[config.mk]
export PLATFORM = asap7
export DESIGN_NAME = plab4_net_ring_switch_ctrl
export DESIGN_NICKNAME = d
export VERILOG_FILES = /design/src/rtl/plab4_net_ring_switch_ctrl.sv
export SDC_FILE = /design/constraint.sdc
export NUM_CORES = 1
export LEC_CHECK = 0
export ABC_AREA = 1
export BUFFER_PORTS_ARGS = -buffer_cell BUFx2_ASAP7_75t_R
export CAP_MARGIN = 0
export CELL_PAD_IN_SITES_DETAIL_PLACEMENT = 1
export CELL_PAD_IN_SITES_GLOBAL_PLACEMENT = 2
export CORE_ASPECT_RATIO = 2
export CORE_UTILIZATION = 37
export CORNER = WC
export CTS_BUF_LIST = BUFx16f_ASAP7_75t_R
export DETAILED_ROUTE_END_ITERATION = 8
export GPL_TIMING_DRIVEN = 0
export PLACE_DENSITY = 0.89
export SYNTH_ARGS = -nofsm -noshare
export SYNTH_HDL_FRONTEND = slang
export SYNTH_SLANG_ARGS = --single-unit
export TNS_END_PERCENT = 30
[constraint.sdc]
# times in ps, capacitances in fF
create_clock -name clk -period 770 [get_ports clk]
set_clock_uncertainty 20 [all_clocks]
set_input_delay 154 -clock clk [delete_from_list [all_inputs] [get_ports clk]]
set_output_delay 154 -clock clk [all_outputs]
set_load 0.5 [all_outputs]
[src/rtl/plab4_net_ring_switch_ctrl.sv]
`default_nettype none
// ============================================================================
// Module : plab4_net_ring_switch_ctrl
// Brief  : Ring-router switch controller: routing, round-robin arbitration,
//          credit flow control and bubble-based injection control.
// Rev    : 1.0
// ============================================================================
module plab4_net_ring_switch_ctrl #(
    parameter int p_srcdest_nbits = 3,
    parameter int p_router_id     = 0,
    parameter int p_num_routers   = 8,
    parameter int p_num_credits   = 2
) (
    input  logic                         clk,
    input  logic                         reset,
    input  logic [2:0]                   in_val,
    input  logic [3*p_srcdest_nbits-1:0] in_dest,
    output logic [2:0]                   in_rdy,
    output logic [2:0]                   out_val,
    input  logic                         out1_rdy,
    input  logic [1:0]                   credit_ret,
    output logic [5:0]                   out_sel,
    output logic                         credit_err
);

    localparam int c_S  = p_srcdest_nbits;
    localparam int c_DW = p_srcdest_nbits + 2;
    localparam int c_CW = $clog2(p_num_credits + 1);

    localparam logic [c_DW-1:0] c_N    = c_DW'(p_num_routers);
    localparam logic [c_DW-1:0] c_ID   = c_DW'(p_router_id);
    localparam logic [c_CW-1:0] c_FULL = c_CW'(p_num_credits);
    localparam logic [c_CW-1:0] c_ONE  = c_CW'(1);
    localparam logic [c_CW-1:0] c_TWO  = c_CW'(2);

    logic [1:0]      r_ptr [3];
    logic [c_CW-1:0] r_credits [2];
    logic            r_credit_err;

    logic [1:0] w_route [3];
    logic [2:0] w_elig  [3];
    logic [1:0] w_gnt   [3];
    logic [2:0] w_any;
    logic [2:0] w_rdy_int;
    logic [2:0] w_xfer;

    // Shortest-path direction; a tie (d == N-d) goes forward.
    function automatic logic [1:0] f_route(input logic [c_S-1:0] dest);
        logic [c_DW-1:0] d;
        d = {2'b00, dest} + c_N - c_ID;
        if (d >= c_N) d = d - c_N;
        if (d == '0)                          return 2'd1;
        else if ({d[c_DW-2:0], 1'b0} > c_N)   return 2'd0;
        else                                  return 2'd2;
    endfunction

    function automatic logic [1:0] f_rot(input logic [1:0] p, input int k);
        logic [2:0] s;
        s = {1'b0, p} + 3'(k);
        if (s >= 3'd3) s = s - 3'd3;
        return s[1:0];
    endfunction

    always_comb begin
        for (int i = 0; i < 3; i++) begin
            w_route[i] = f_route(in_dest[i*c_S +: c_S]);
        end
    end

    // Injection needs two credits so one slot is always left for through traffic.
    always_comb begin
        for (int o = 0; o < 3; o++) begin
            for (int i = 0; i < 3; i++) begin
                if (o == 1)
                    w_elig[o][i] = in_val[i] && (w_route[i] == 2'd1);
                else if (i == 1)
                    w_elig[o][i] = in_val[i] && (w_route[i] == 2'(o))
                                   && (r_credits[o/2] >= c_TWO);
                else
                    w_elig[o][i] = in_val[i] && (w_route[i] == 2'(o))
                                   && (r_credits[o/2] >= c_ONE);
            end
        end
    end

    always_comb begin
        for (int o = 0; o < 3; o++) begin
            w_gnt[o] = 2'd0;
            w_any[o] = 1'b0;
            for (int k = 0; k < 3; k++) begin
                if (!w_any[o] && w_elig[o][f_rot(r_ptr[o], k)]) begin
                    w_gnt[o] = f_rot(r_ptr[o], k);
                    w_any[o] = 1'b1;
                end
            end
        end
    end

    assign w_rdy_int = {1'b1, out1_rdy, 1'b1};

    always_comb begin
        out_val = reset ? w_any : 3'b000;
        w_xfer  = out_val & w_rdy_int;
        for (int o = 0; o < 3; o++) begin
            out_sel[2*o +: 2] = out_val[o] ? w_gnt[o] : 2'b11;
        end
        for (int i = 0; i < 3; i++) begin
            in_rdy[i] = reset && w_any[w_route[i]]
                        && (w_gnt[w_route[i]] == 2'(i))
                        && w_rdy_int[w_route[i]];
        end
    end

    always_ff @(posedge clk or negedge reset) begin
        if (!reset) begin
            for (int o = 0; o < 3; o++) r_ptr[o] <= 2'd0;
        end else begin
            for (int o = 0; o < 3; o++) begin
                if (w_xfer[o]) r_ptr[o] <= (w_gnt[o] == 2'd2) ? 2'd0 : w_gnt[o] + 2'd1;
            end
        end
    end

    // Simultaneous transfer and return cancel out.
    always_ff @(posedge clk or negedge reset) begin
        if (!reset) begin
            r_credits[0] <= c_FULL;
            r_credits[1] <= c_FULL;
            r_credit_err <= 1'b0;
        end else begin
            for (int j = 0; j < 2; j++) begin
                if (w_xfer[2*j] && !credit_ret[j]) begin
                    r_credits[j] <= r_credits[j] - c_ONE;
                end else if (!w_xfer[2*j] && credit_ret[j]) begin
                    if (r_credits[j] == c_FULL) r_credit_err <= 1'b1;
                    else                        r_credits[j] <= r_credits[j] + c_ONE;
                end
            end
        end
    end

    assign credit_err = r_credit_err;

endmodule
`default_nettype wire
# Word-level counts from Yosys, hierarchy flattened
# Index checks and enable logic that the tools add are counted.
[op_classes]
n_addsub = 28
n_reduce_logical = 55
n_eq_ne = 15
n_lt_le_gt_ge = 34
muxes = 94
n_bitwise = 4
[op_table]
columns = ["operator", "n"]
rows = [
  ["$mux W2", 42],
  ["$lt A2 B3 Y1 const B", 12],
  ["$logic_and A1 B1 Y1", 34],
  ["$bmux W1 S2", 15],
  ["$mux W1", 30],
  ["$eq A2 B2 Y1 const B", 9],
  ["$ge A3 B2 Y1 const B", 6],
  ["$sub A2 B2 Y2 const B", 9],
  ["$add A3 B4 Y5 const B", 3],
  ["$ge A5 B4 Y1 const B", 3],
  ["$gt A5 B4 Y1 const B", 3],
  ["$logic_not A5 Y1", 3],
  ["$mux W5", 3],
  ["$sub A5 B4 Y5 const B", 3],
  ["$bmux W2 S2", 3],
  ["$add A2 B1 Y2 const B", 5],
  ["$ge A2 B2 Y1 const B", 5],
  ["$logic_not A1 Y1", 10],
  ["$add A2 B1 Y3 const B", 3],
  ["$add A2 B2 Y3 const B", 3],
  ["$ge A3 B3 Y1 const B", 3],
  ["$not A2 Y3", 3],
  ["$eq A2 B1 Y1 const B", 4],
  ["$logic_not A2 Y1", 4],
  ["other kinds (7)", 12],
]
[word_totals]
word_cells = 236
inputBits = 17
register_bits = 11
output_inout_bits = 13

# Longest topological paths before layout
# Gate-level depths: netlist of the first run.
[logic_depth]
depth_word = 27
depth_mapped = 13
mapped_depth_nobuf = 13

# Worst setup path after synthesis of the first run
# Ideal clock, no wire load.
[synth_path]
kind = "input to output"
from = "in in_dest[5]"
to = "out in_rdy[0]"
arrival_ps = 481.8
setup_slack_ps = 114.2
path_buffers = 1
cell_stages = 12
required_time_ps = 596.0
cell_sequence = "INVx1 OAI21x1 AOI21x1 NAND2x1 NAND3x1 NOR2x1 AOI21x1 BUFx6f NAND2x2 NAND2x1 OAI21x1 NOR2x2"
[synth_via]
elab_chain_len = 24
word_cells_on_any_way = 73
cone_classes = "add/sub: 2; order compare: 2; eq/ne: 2; mux: 44; reduce/logical: 23"
[synth_lines]
columns = ["item", "line", "source"]
rows = [
  ["start: declaration", "17", "input logic [3*p_srcdest_nbits-1:0] in_dest,"],
  ["$add A3 B4 Y5 (*)", "50", "d = {2'b00, dest} + c_N - c_ID;"],
  ["$sub A5 B4 Y5 or $ge A5 B4 Y1 (tied branches)", "51", "if (d >= c_N) d = d - c_N;"],
  ["$mux W5 (*)", "51", ""],
  ["$gt A5 B4 Y1", "53", "else if ({d[c_DW-2:0], 1'b0} > c_N) return 2'd0;"],
  ["$mux W2", "53", ""],
  ["$mux W2 (*)", "52", "if (d == '0) return 2'd1;"],
  ["$eq A2 B2 Y1 or $logic_not A2 Y1 (tied branches)", "77", "w_elig[o][i] = in_val[i] && (w_route[i] == 2'(o))"],
  ["$logic_and A1 B1 Y1", "77", ""],
  ["(+7 left out)", "n/a", ""],
  ["$logic_not A1 Y1", "91", "if (!w_any[o] && w_elig[o][f_rot(r_ptr[o], k)]) begin"],
  ["$logic_and A1 B1 Y1", "91", ""],
  ["$mux W2", "91", ""],
  ["$bmux W2 S2", "109", "&& (w_gnt[w_route[i]] == 2'(i))"],
  ["$mux W2 (implied by the code) (2 in series)", "109", ""],
  ["$logic_not A2 Y1", "109", ""],
  ["$logic_and A1 B1 Y1 (*)", "109", ""],
  ["$logic_and A1 B1 Y1 (*)", "110", "&& w_rdy_int[w_route[i]];"],
  ["end: declaration", "18", "output logic [2:0] in_rdy,"],
]
# Every way passes the cells marked *; elsewhere a longest branch is shown, timed or not. The select of a mux whose other input is x is not followed.

# Worst setup path in the final report of the first run
[layout_path]
from = "in in_val[1]"
to = "out in_rdy[0]"
[layout_via]
elab_chain_len = 17
word_cells_on_any_way = 62
cone_classes = "mux: 41; reduce/logical: 21"
[layout_lines]
columns = ["item", "line", "source"]
rows = [
  ["start: declaration", "16", "input logic [2:0] in_val,"],
  ["$logic_and A1 B1 Y1", "77", ""],
  ["$logic_and A1 B1 Y1", "78", "&& (r_credits[o/2] >= c_TWO);"],
  ["$bmux W1 S2", "91", ""],
  ["$mux W1 (implied by the code)", "91", ""],
  ["$mux W1", "91", ""],
  ["$logic_not A1 Y1", "91", ""],
  ["$logic_and A1 B1 Y1", "91", ""],
  ["$mux W1", "91", ""],
  ["$logic_not A1 Y1", "91", ""],
  ["$logic_and A1 B1 Y1", "91", ""],
  ["$mux W2", "91", ""],
  ["$bmux W2 S2", "109", ""],
  ["$mux W2 (implied by the code) (2 in series)", "109", ""],
  ["$logic_not A2 Y1", "109", ""],
  ["$logic_and A1 B1 Y1 (*)", "109", ""],
  ["$logic_and A1 B1 Y1 (*)", "110", ""],
]
# Marks and branches as above.

==> impl_results.md, run 1 <==
- Outcome: completed
- Worst-path clk slew: between 10 and 15 ps
- Pwr per Cell Area: between 6000 and 7000 mW/mm²
- Delay of the slowest critical-path stage: around 49 ps
- Period utilization: between 90% and 100%
- Die area: ~120 µm²
- Area contributors post-synth: DFFASRHQNx1, NAND2x1, NOR2x1
- Hold Crit Class: flop to flop
- Sink Count: 11
- Worst-Skew Late Latency: 49 ps
- # IOs: 30
- Sequential share of the synthesized area: 14.74%
- P_leak: 337.3 nW
- Final total power: 0.2414 mW
- Critical path's most frequent cell: NAND2x1
- VDD IR max: between 1 and 1.5 mV
- H-tree levels: 1
- Setup TNS: 0 ps
- Yosys cell types: 32
- Clk buf depth: 2
- Starting Density: a little under two fifths
- WP data required: between 500 and 600 ps
- Power share of the clock group: around an eighth
- Combinational share of power: approximately 75%
- Residual DRC: 0
- M3 routed WL: a little over 400 µm
- CP Launch Type: input port
- Global Route Usage Sum: between 6 and 7%
- Most common cell in the synthesized netlist: NAND2x1
- Nets: 320
- Worst hold slack: 86.42 ps
- I/O Buffers: 29
- Commonest cells in the synthesized netlist: NAND2x1, NOR2x1, INVx1, OAI21x1
- Post-route core utilization: a little under half
- CP delay by family, top: simple AND/OR/NAND/NOR gates
- Async SR Flop Fraction: 100.0%
- Antenna-violating nets left: 0
- WS Path Type: input port to primary output
- Core area: 74.80 µm²
- DRT iter0 DRCs: 11
- Synth warn: 1
- Setup violations, final: 0
- Number of diodes: 0
- Crit path buf inv count: 3
- Max Clk Rate: between 1000 and 1500 MHz
- Final Cell Area: between 30 and 40 µm²
- Placed cell area: between 30 and 40 µm²
- Element type at the critical path end: primary output
- Final non-filler cell total: roughly 400
- Placed Cells: about 380
- Fin crit period: 743.5 ps
- Mapped Area: between 20 and 30 µm²
- FF+latch count, synth: 11
- Pre-CTS setup slack: ~4.4 ps
- Max Cap Viol: 0
- Wl on M2: between 150 and 200 µm
- Final Wtd Congestion: 0.5269
- Sw frac: ~51%
- Global-route wire length before repair: 1031 µm
- Slowest cell on crit path: NAND2x1
- Arr. time, crit path: 569 ps
- Syn Inst Count: between 200 and 300
- Post-DP HPWL: roughly 560 µm
- Final Max Tran Viols: 0
- Cts bufs inserted: 3
- M4 Routed Length: ~15 µm
- Drt total wl: 624 µm
- Chip width: 8.182 µm
- Setup ws final: 26.55 ps
- M2 Track Usage GR: a little over a tenth
- M4 Usage GRT: less than 1%
- Slew HR: 67.95%
- Gr ovfl total: 0
- Cell Chain, Critical Path: BUFx2, INVx2, NOR2x1, NAND2x1, NAND2x1, NAND2x1, NOR2x1, NOR2x2, NAND2x2, OAI21x1, OAI21x1, NAND2x1, NOR2x2, BUFx2
- RSZ-0062 raised after global routing: no
- Largest net degree at the start of global routing: 13
- Net Sw Power: around 0.12 mW
- Top_reg_cell synth: DFFASRHQNx1
- Critical-path maximum fanout: 4
- Layout area overhead: 22.99%
- Avg WL per Cell: around 1.6 µm
- Vias per std cell: 5.388
- Busiest metal layer after global routing: M3
- Yosys top cell by area: DFFASRHQNx1
- Internal: between 0.1 and 0.15 mW
- Seq pwr share: 12.8%
- Top-area cell type share of the netlist area: between 10% and 20%
- Share of layout cells above drive strength 1: between 20% and 30%
- CTS resizes: 0
- Vias in the first global route: roughly 2300
- Via count: between 2000 and 2500
- Slew of the pin with the lowest slew margin: 102.6 ps
- M3 Use GR: between 10% and 20%
- Chip height: around 14 µm
- CTS tree: done
- Pre-Repair DR Iteration Count: 2
- Final Hold Fails: 0
- Avg Inst Size Synth: around 0.11 µm²
- Site row count: between 40 and 50
- Clock root cell: BUFx16f
-- final cells by class --
type                            count  area [µm²]
Buffer                              8      0.8748
Clock buffer                        3      0.9623
Clock inverter                      1     0.05832
Fill cell                         570       40.01
Inverter                           47       2.318
Multi-Input combinational cell    188       20.88
Sequential cell                    11       4.170
Tap cell                           90       2.624
Tie cell                           11      0.4811
Timing Repair Buffer               33       2.420
-- sequential cells by signal, summed over array words and instances (netlist names) --
name,cells
credit_err,1
r_credits,4
r_ptr,6
-- power groups by stage --
stage	Sequential (mW)	Combinational, mW	Clock [mW]
floorplan	0.0301	0.154	0
global placement	0.0311	0.180	0
CTS	0.0311	0.182	0.0286
detailed placement	0.0313	0.182	0
finish	0.0310	0.182	0.0283
global route	0.0316	0.192	0.0290
-- worst min-delay path, delay by kind of cell, from the launching register on --
kind	cells	cell delay, ps
compound gates	1	32
flops	1	81
simple gates	1	13
-- layer usage --
layer / part of all wire (%) / vias up
M7: 0 / -
M6: 0 / 0
M5: 3.2 / 0
M4: 2.4 / 20
M3: 65 / 46
M2: 29 / 1155
M1: - / 891
-- cell families after synthesis --
kind of cell    count (synthesis)  share of synthesized area (%)
compound gates                 51                          20.72
xor+xnor                        3                          1.701
buf+inv                        55                          11.29
flops                          11                          14.74
other cells                     1                         0.1546
simple gates                  134                          51.39
-- worst paths after layout --
kind,start,to,slack [ps],depth (start not counted)
hold / removal,credit_err$_DFF_PN0_,credit_err$_DFF_PN0_,86,2
setup / recovery,in_val[1],in_rdy[0],27,14
max in group asynchronous,reset,r_credits[3]$_DFFE_PN1P_,581,1
min in group asynchronous,reset,credit_err$_DFF_PN0_,95,1
setup reg to reg,r_ptr[0]$_DFFE_PN0P_,r_credits[1]$_DFFE_PN1P_,190,13
hold reg to reg,credit_err$_DFF_PN0_,credit_err$_DFF_PN0_,86,2
-- placed cells by master (no fill, tap or decap), types with 3 or more instances in the layout --
cell type,netlist,layout
NAND2x1,40,40
DFFASRHQNx1,11,11
BUFx6f,3,3
TIEHIx1,1,11
NAND3x1,17,17
BUFx3,2,3
AND2x2,6,6
AOI21x1,17,17
AND4x1,3,3
OA21x2,6,6
INVx2,8,9
NOR2x2,7,7
NOR2x1,36,36
OR5x1,4,4
INVx1,35,35
BUFx2,2,34
OR2x2,3,3
NOR3x1,6,6
AO21x1,3,3
BUFx16f,0,3
NAND2x2,6,6
OAI21x1,22,22
-- timing repair --
action,in CTS,in global routing
hold buffers,0,0
endpoints found under the setup margin,0,1
setup buffers,0,4
No activity file was read; power rests on OpenSTA's default activity.
==> run 2: changes to the inputs <==
- CORE_UTILIZATION: 37 -> 39
- PLACE_DENSITY: 0.89 -> 0.93
- clock period: 770 -> 880 ps (I/O delays scaled with it)
==> run 2 against run 1 <==
Count of clock-buffer cells in the layout unchanged. Sequential share of layout area up 0.13 points. Register-to-register slack better by 130 ps. Combinational power down 14%. Clock power down 12%. Cell count down 1.5%. Flip-flop and latch count unchanged. Largest power group unchanged. Routed wire length down 3.7%. Worst hold slack worse by 1.1 ps. First-iteration DRC count up 82%.
==> impl_results.md, run 2 (synthesized netlist as in run 1, its figures left out) <==
- HP Start: credit_err$_DFF_PN0_
- Sink Count: 11 (unchanged)
- Starting Density: 39.72% (+1.9 points)
- Post-CTS Setup Bufs: 0 (unchanged)
- Nets: 316 (-1.3%)
- # IOs: 30 (unchanged)
- Slew of the pin with the lowest slew margin: 98.97 ps (-3.590 ps)
- Post-DP HPWL: 550.9 µm (-1.5%)
- Final Wtd Congestion: 0.5140 (-2.4%)
- Largest Register: r_ptr
- Setup violations, final: 0 (unchanged)
- P_leak: 330.8 nW (-1.9%)
- Share of layout cells above drive strength 1: 28.86% (-0.94 points)
- I/O Buffers: 29 (unchanged)
- Number of flip-flops under the largest register name: 6 (unchanged)
- H-tree levels: 1 (unchanged)
- Worst hold slack: 85.37 ps (-1.051 ps)
- CTS resizes: 0 (unchanged)
- Period utilization: 91.69%
- Layout area overhead: 21.70%
- CTS tree: done
- Pre-Repair DR Iteration Count: 2 (unchanged)
- Reg2Reg Launch Point: r_credits[3]$_DFFE_PN1P_
- Element type at the critical path end: primary output
- Worst-path clk slew: 13 ps (about the same)
- Chip width: 8.021 µm (-2.0%)
- WS Path Type: input port to primary output
- Setup TNS: 0 ps (unchanged)
- Global-route wire length before repair: 1023 µm (-0.78%)
- Fin crit period: between 800 and 900 ps
- CP Launch Type: input port
- Critical path origin: in_dest[5]
- DRT iter0 DRCs: 20 (+9)
- Outcome: completed
- Drt total wl: 601 µm (-3.7%)
- Most frequent cells in the layout: NAND2x1, NOR2x1, INVx1
- Commonest non-fill, non-tap cell in the layout: NAND2x1
- Die area: 112.6 µm² (-4.2%)
- M4 Routed Length: 22 µm (+47%)
- Site row count: 44 (-2.2%)
- Hold Crit Class: flop to flop
- Clk buf depth: 2 (unchanged)
- Worst-Skew Late Latency: 50 ps (about the same)
- Avg WL per Cell: 1.557 µm (-2.2%)
- Vias in the first global route: 2313 (-0.47%)
- Wl on M2: 179 µm (-0.56%)
- Largest net degree at the start of global routing: 13 (unchanged)
- Via count: 2126 (+0.66%)
- Cts bufs inserted: 3 (unchanged)
- Final Max Tran Viols: 0 (unchanged)
- Residual DRC: 0 (unchanged)
- Clock root cell: BUFx16f
- Critical-path maximum fanout: 9 (+5)
- Max Cap Viol: 0 (unchanged)
- Hold buffer count at CTS: 0 (unchanged)
- M3 routed WL: 378 µm (-7.4%)
- Final Hold Fails: 0 (unchanged)
- VDD IR max: 1.153 mV (-11%)
- Slew HR: 69.07% (+1.1 points)
- Chip height: 14.04 µm (-2.2%)
- Number of fill cells: 539 (-5.4%)
- Global Route Usage Sum: 7.116% (+0.19 points)
- Antenna-violating nets left: 0 (unchanged)
- Arr. time, crit path: 611 ps (+41 ps)
- Max Clk Rate: around 1200 MHz
- Vias per std cell: 5.508 (+2.2%)
- RSZ-0062 raised after global routing: no
- Pwr per Cell Area: 6071 mW/mm² (-13%)
- Gr ovfl total: 0 (unchanged)
- Number of diodes: 0 (unchanged)
- Core area: 71.21 µm² (-4.8%)
- WP data required: 684 ps (+88 ps)
run 2: changes by cell type in the layout (fill, tap and decap cells not counted), sizes merged:
cell  before  now
BUF       44   40
run 2: layout make-up:
| class | count | area, µm² | area share (%) |
|---|---|---|---|
| clock buffers | 3 | 0.9623 | 2.795 |
| plain buffers | 8 | 0.8748 | 2.541 |
| well taps | 88 | 2.566 | 7.454 |
| flip-flops and latches | 11 | 4.170 | 12.11 |
| tie cells | 11 | 0.4811 | 1.398 |
| inverters | 47 | 2.318 | 6.734 |
| clock inverters | 1 | 0.05832 | 0.1694 |
| repair buffers | 29 | 2.114 | 6.141 |
| multi-input cells | 188 | 20.88 | 60.65 |
run 2: power breakdown:
group	switching [mW]	internal (mW)
combinational	0.0934	0.0634
clock	0.00615	0.0186
sequential	0.00695	0.0202
total	0.106	0.102
run 2: worst max-delay path, stage by stage:
cell,delay (ps)
BUFx2,34
INVx1,29
OAI21x1,29
AOI21x1,48
NAND2x1,41
NAND3x1,42
NOR2x1,35
AOI21x1,26
BUFx6f,42
NAND2x2,16
NAND2x1,23
OAI21x1,25
NOR2x2,16
BUFx2,27
run 2: worst paths after layout:
path / cells after the start / end / slack (ps)
worst max-delay path: 14 / in_rdy[0] / 73
worst min-delay path: 2 / credit_err$_DFF_PN0_ / 85
worst max register to register: 11 / r_ptr[5]$_DFFE_PN0P_ / 323
worst min register to register: 2 / credit_err$_DFF_PN0_ / 85
max in group asynchronous: 1 / r_credits[3]$_DFFE_PN1P_ / 665
min in group asynchronous: 1 / r_ptr[3]$_DFFE_PN0P_ / 116
run 2: routing by layer:
metal | vias to the layer above | track usage [%] | share of wire [%]
M7 | - | 0 | 0
M6 | 0 | 0 | 0
M5 | 0 | 2.181 | 3.5
M4 | 21 | 1.332 | 3.7
M3 | 57 | 19.13 | 63
M2 | 1165 | 10.97 | 30
M1 | 883 | - | -
run 2: through the flow:
step,std cells,setup WS (ps),cell area [µm²],util (%),power [mW]
2_1_floorplan,265,180.2,28.72,-,0.1610
3_3_place_gp,382,80.11,33.40,46.91,0.1838
3_5_place_dp,382,71.73,33.40,46.91,0.1856
4_1_cts,386,70.57,34.42,48.34,0.2110
5_1_grt,386,50.26,34.42,48.34,0.2190
6_report,386,73.15,34.42,48.34,0.2090
==> run 3: changes to the inputs <==
- ABC_AREA: 1 -> not set
- CORE_UTILIZATION: 39 -> 35
- PLACE_DENSITY: 0.93 -> 0.91
==> run 3 against run 2 <==
Core utilization is 0.068 points higher. Total power is 58% lower. Synthesized area is 43% lower. Sequential share of layout area is 7.1 points higher. Register-to-register slack better by 63 ps. Critical path depth is 5 lower. Count of clock-buffer cells in the layout stayed put. Die area is 30% lower. Worst hold slack worse by 5.0 ps. Highest routed layer unchanged.
==> impl_results.md, run 3 <==
- Sink Count: 11 (unchanged)
- Avg WL per Cell: 1.605 µm (+3.1%)
- Nets: 204 (-35%)
- Site row count: 35 (-20%)
- Chip width: 6.801 µm (-15%)
- Avg Inst Size Synth: 0.1129 µm² (+1.8%)
- Placed Cells: 252 (-34%)
- FF/Latch Area: 4.170 µm² (unchanged)
- Final Wtd Congestion: 0.5009 (-2.5%)
- Yosys top cell by area: DFFASRHQNx1
- Final non-filler cell total: 256 (-34%)
- FF-to-FF End: r_credits[1]$_DFFE_PN1P_
- Sequential share of the synthesized area: 25.84% (+11 points)
- Post-DP HPWL: 350.8 µm (-36%)
- Largest net degree at the start of global routing: 13 (unchanged)
- Pre-Repair DR Iteration Count: 2 (unchanged)
- Number of fill cells: 356 (-34%)
- Worst r2r path cells: 8 (-3)
- Die area: 78.91 µm² (-30%)
- Share of layout cells above drive strength 1: 34.95% (+6.1 points)
- Syn Inst Count: 143 (-44%)
- Reg2Reg Launch Point: r_credits[1]$_DFFE_PN1P_
- Vias in the first global route: 1488 (-36%)
- R2R setup slack: 386 ps (+63 ps)
- Pwr per Cell Area: 3995 mW/mm² (-34%)
- Max Cap Viol: 0 (unchanged)
- Final total power: 0.08684 mW (-58%)
- Most frequent cells in the layout: BUFx2, INVx1, AO21x1
- H-tree levels: 1 (unchanged)
- Cts bufs inserted: 3 (unchanged)
- Synth warn: 1 (unchanged)
- Number of diodes: 0 (unchanged)
- CP Launch Type: input port
- HP Start: r_credits[1]$_DFFE_PN1P_
- Commonest cells in the synthesized netlist: INVx1, AO21x1, NAND2x1, DFFASRHQNx1, OR3x1
- Largest Register: r_ptr
- End of the worst hold path: r_credits[1]$_DFFE_PN1P_
- Number of flip-flops under the largest register name: 6 (unchanged)
- Residual DRC: 0 (unchanged)
- Hold buffer count at CTS: 0 (unchanged)
- Max Clk Rate: 1349 MHz (+8.8%)
- Multi-input logic area: 10.54 µm² (-50%)
- Gr ovfl total: 0 (unchanged)
- Hold depth: 1 (-1)
- Area contributors post-synth: DFFASRHQNx1, AO21x1, NAND2x1
- Worst hold slack: 80.38 ps (-4.994 ps)
- P_leak: 218.9 nW (-34%)
- Worst-Skew Late Latency: 49 ps (about the same)
- Post-CTS Setup Bufs: 0 (unchanged)
- Drt total wl: 411 µm (-32%)
- Fin crit period: 741.3 ps (-65.54 ps)
- VDD IR max: 1.305 mV (+13%)
- Clk buf depth: 2 (unchanged)
- # IOs: 30 (unchanged)
- Vias per std cell: 5.555 (+0.85%)
- Arr. time, crit path: 545 ps (-66 ps)
- Slew of the pin with the lowest slew margin: 91.65 ps (-7.321 ps)
- Global Route Usage Sum: 6.599% (-0.52 points)
- Slew HR: 71.36% (+2.3 points)
- FF+latch count, synth: 11 (unchanged)
- Hold Crit Class: flop to flop
- Top_reg_cell synth: DFFASRHQNx1
- WS Path Type: input port to primary output
- Setup TNS: 0 ps (unchanged)
- Antenna-violating nets left: 0 (unchanged)
- CTS resizes: 0 (unchanged)
- RSZ-0062 raised after global routing: no
- Critical-path maximum fanout: 6 (-3)
- Setup violations, final: 0 (unchanged)
- Final Hold Fails: 0 (unchanged)
- Element type at the critical path end: primary output
- Critical path origin: in_dest[2]
- I/O Buffers: 29 (unchanged)
- DRT iter0 DRCs: 23 (+15%)
- Via count: 1422 (-33%)
- Yosys cell types: 30 (-6.3%)
- Clock root cell: BUFx16f
- Chip height: 11.60 µm (-17%)
- Outcome: completed
- Final Max Tran Viols: 0 (unchanged)
- Most common cell in the synthesized netlist: INVx1
- Layout area overhead: 34.69%
- WP data required: 684 ps (about the same)
- Async SR Flop Fraction: 100.0% (unchanged)
- Top-area cell type share of the netlist area: 25.84% (+11 points)
- Period utilization: 84.24% (-7.4 points)
- CTS tree: done
- Mapped Area: 16.14 µm² (-43%)
- Starting Density: 35.94% (-3.8 points)
- Global-route wire length before repair: 646 µm (-37%)
- Worst-path clk slew: 12 ps (about the same)
- Commonest non-fill, non-tap cell in the layout: BUFx2
- Core area: 44.91 µm² (-37%)
[run 3: changes by cell type after synthesis, sizes merged, moves of 5 or more]
cell and change:
NAND3 -16, INV -24, AOI21 -17, OR3 +8, AO21 +12, NAND2 -31, AND4 +7, NOR2 -36
OAI21 -16, NOR3 -5
[run 3: area by class of cell]
| class | instances | area share (%) |
|---|---|---|
| multi-input cells | 104 | 48.49 |
| well taps | 70 | 9.390 |
| tie cells | 11 | 2.213 |
| clock buffers | 3 | 4.427 |
| clock inverters | 1 | 0.2012 |
| repair buffers | 29 | 9.725 |
| inverters | 23 | 4.963 |
| plain buffers | 4 | 1.408 |
| flip-flops and latches | 11 | 19.18 |
[run 3: metrics by stage]
stage | setup slack (ps) | instance area (µm²) | utilization [%]
after floorplan | 238.6 | 16.58 | -
after global placement | 147.2 | 20.73 | 46.17
after detailed placement | 140.1 | 20.73 | 46.17
after CTS | 139.4 | 21.74 | 48.41
after global routing | 128.9 | 21.74 | 48.41
final | 138.7 | 21.74 | 48.41
[run 3: how the worst max path moves through the flow]
stage                           end  slack (ps)  cells past startpoint
after floorplan           in_rdy[1]         239                      7
after global placement    in_rdy[1]         147                      9
after detailed placement  in_rdy[1]         140                      9
after CTS                 in_rdy[1]         139                      9
after global routing      in_rdy[1]         129                      9
final                     in_rdy[1]         139                      9
[run 3: worst max-delay path: stages]
cell and delay [ps]:
BUFx2 34, OR3x1 53, AND4x2 67, AO21x1 28, AO221x1 54, NAND3x1 20, OA211x2 55, BUFx2 30
BUFx2 27
[run 3: per-layer routing]
layer,vias to the layer above,global-route usage (%),wire length (µm)
M1,565,-,-
M2,782,11.34,126
M3,57,16.29,247
M4,18,1.509,23
M5,0,1.955,13
M6,0,0,0
M7,-,0,0
[run 3: report_power, final]
part           internal, mW  switching (mW)  leakage [nW]
Clock                0.0185         0.00585          21.6
Sequential           0.0188         0.00568          27.3
Combinational        0.0196          0.0182           170
Total                0.0569          0.0297           219
[run 3: cells by family after synthesis]
kind of cell / Yosys count / share of synthesized area, %
AO/OA/AOI/OAI: 35 / 23.49
XOR/XNOR: 3 / 3.071
buffers and inverters: 27 / 8.582
flip-flops: 11 / 25.84
other: 1 / 0.2710
AND/OR/NAND/NOR: 66 / 38.75
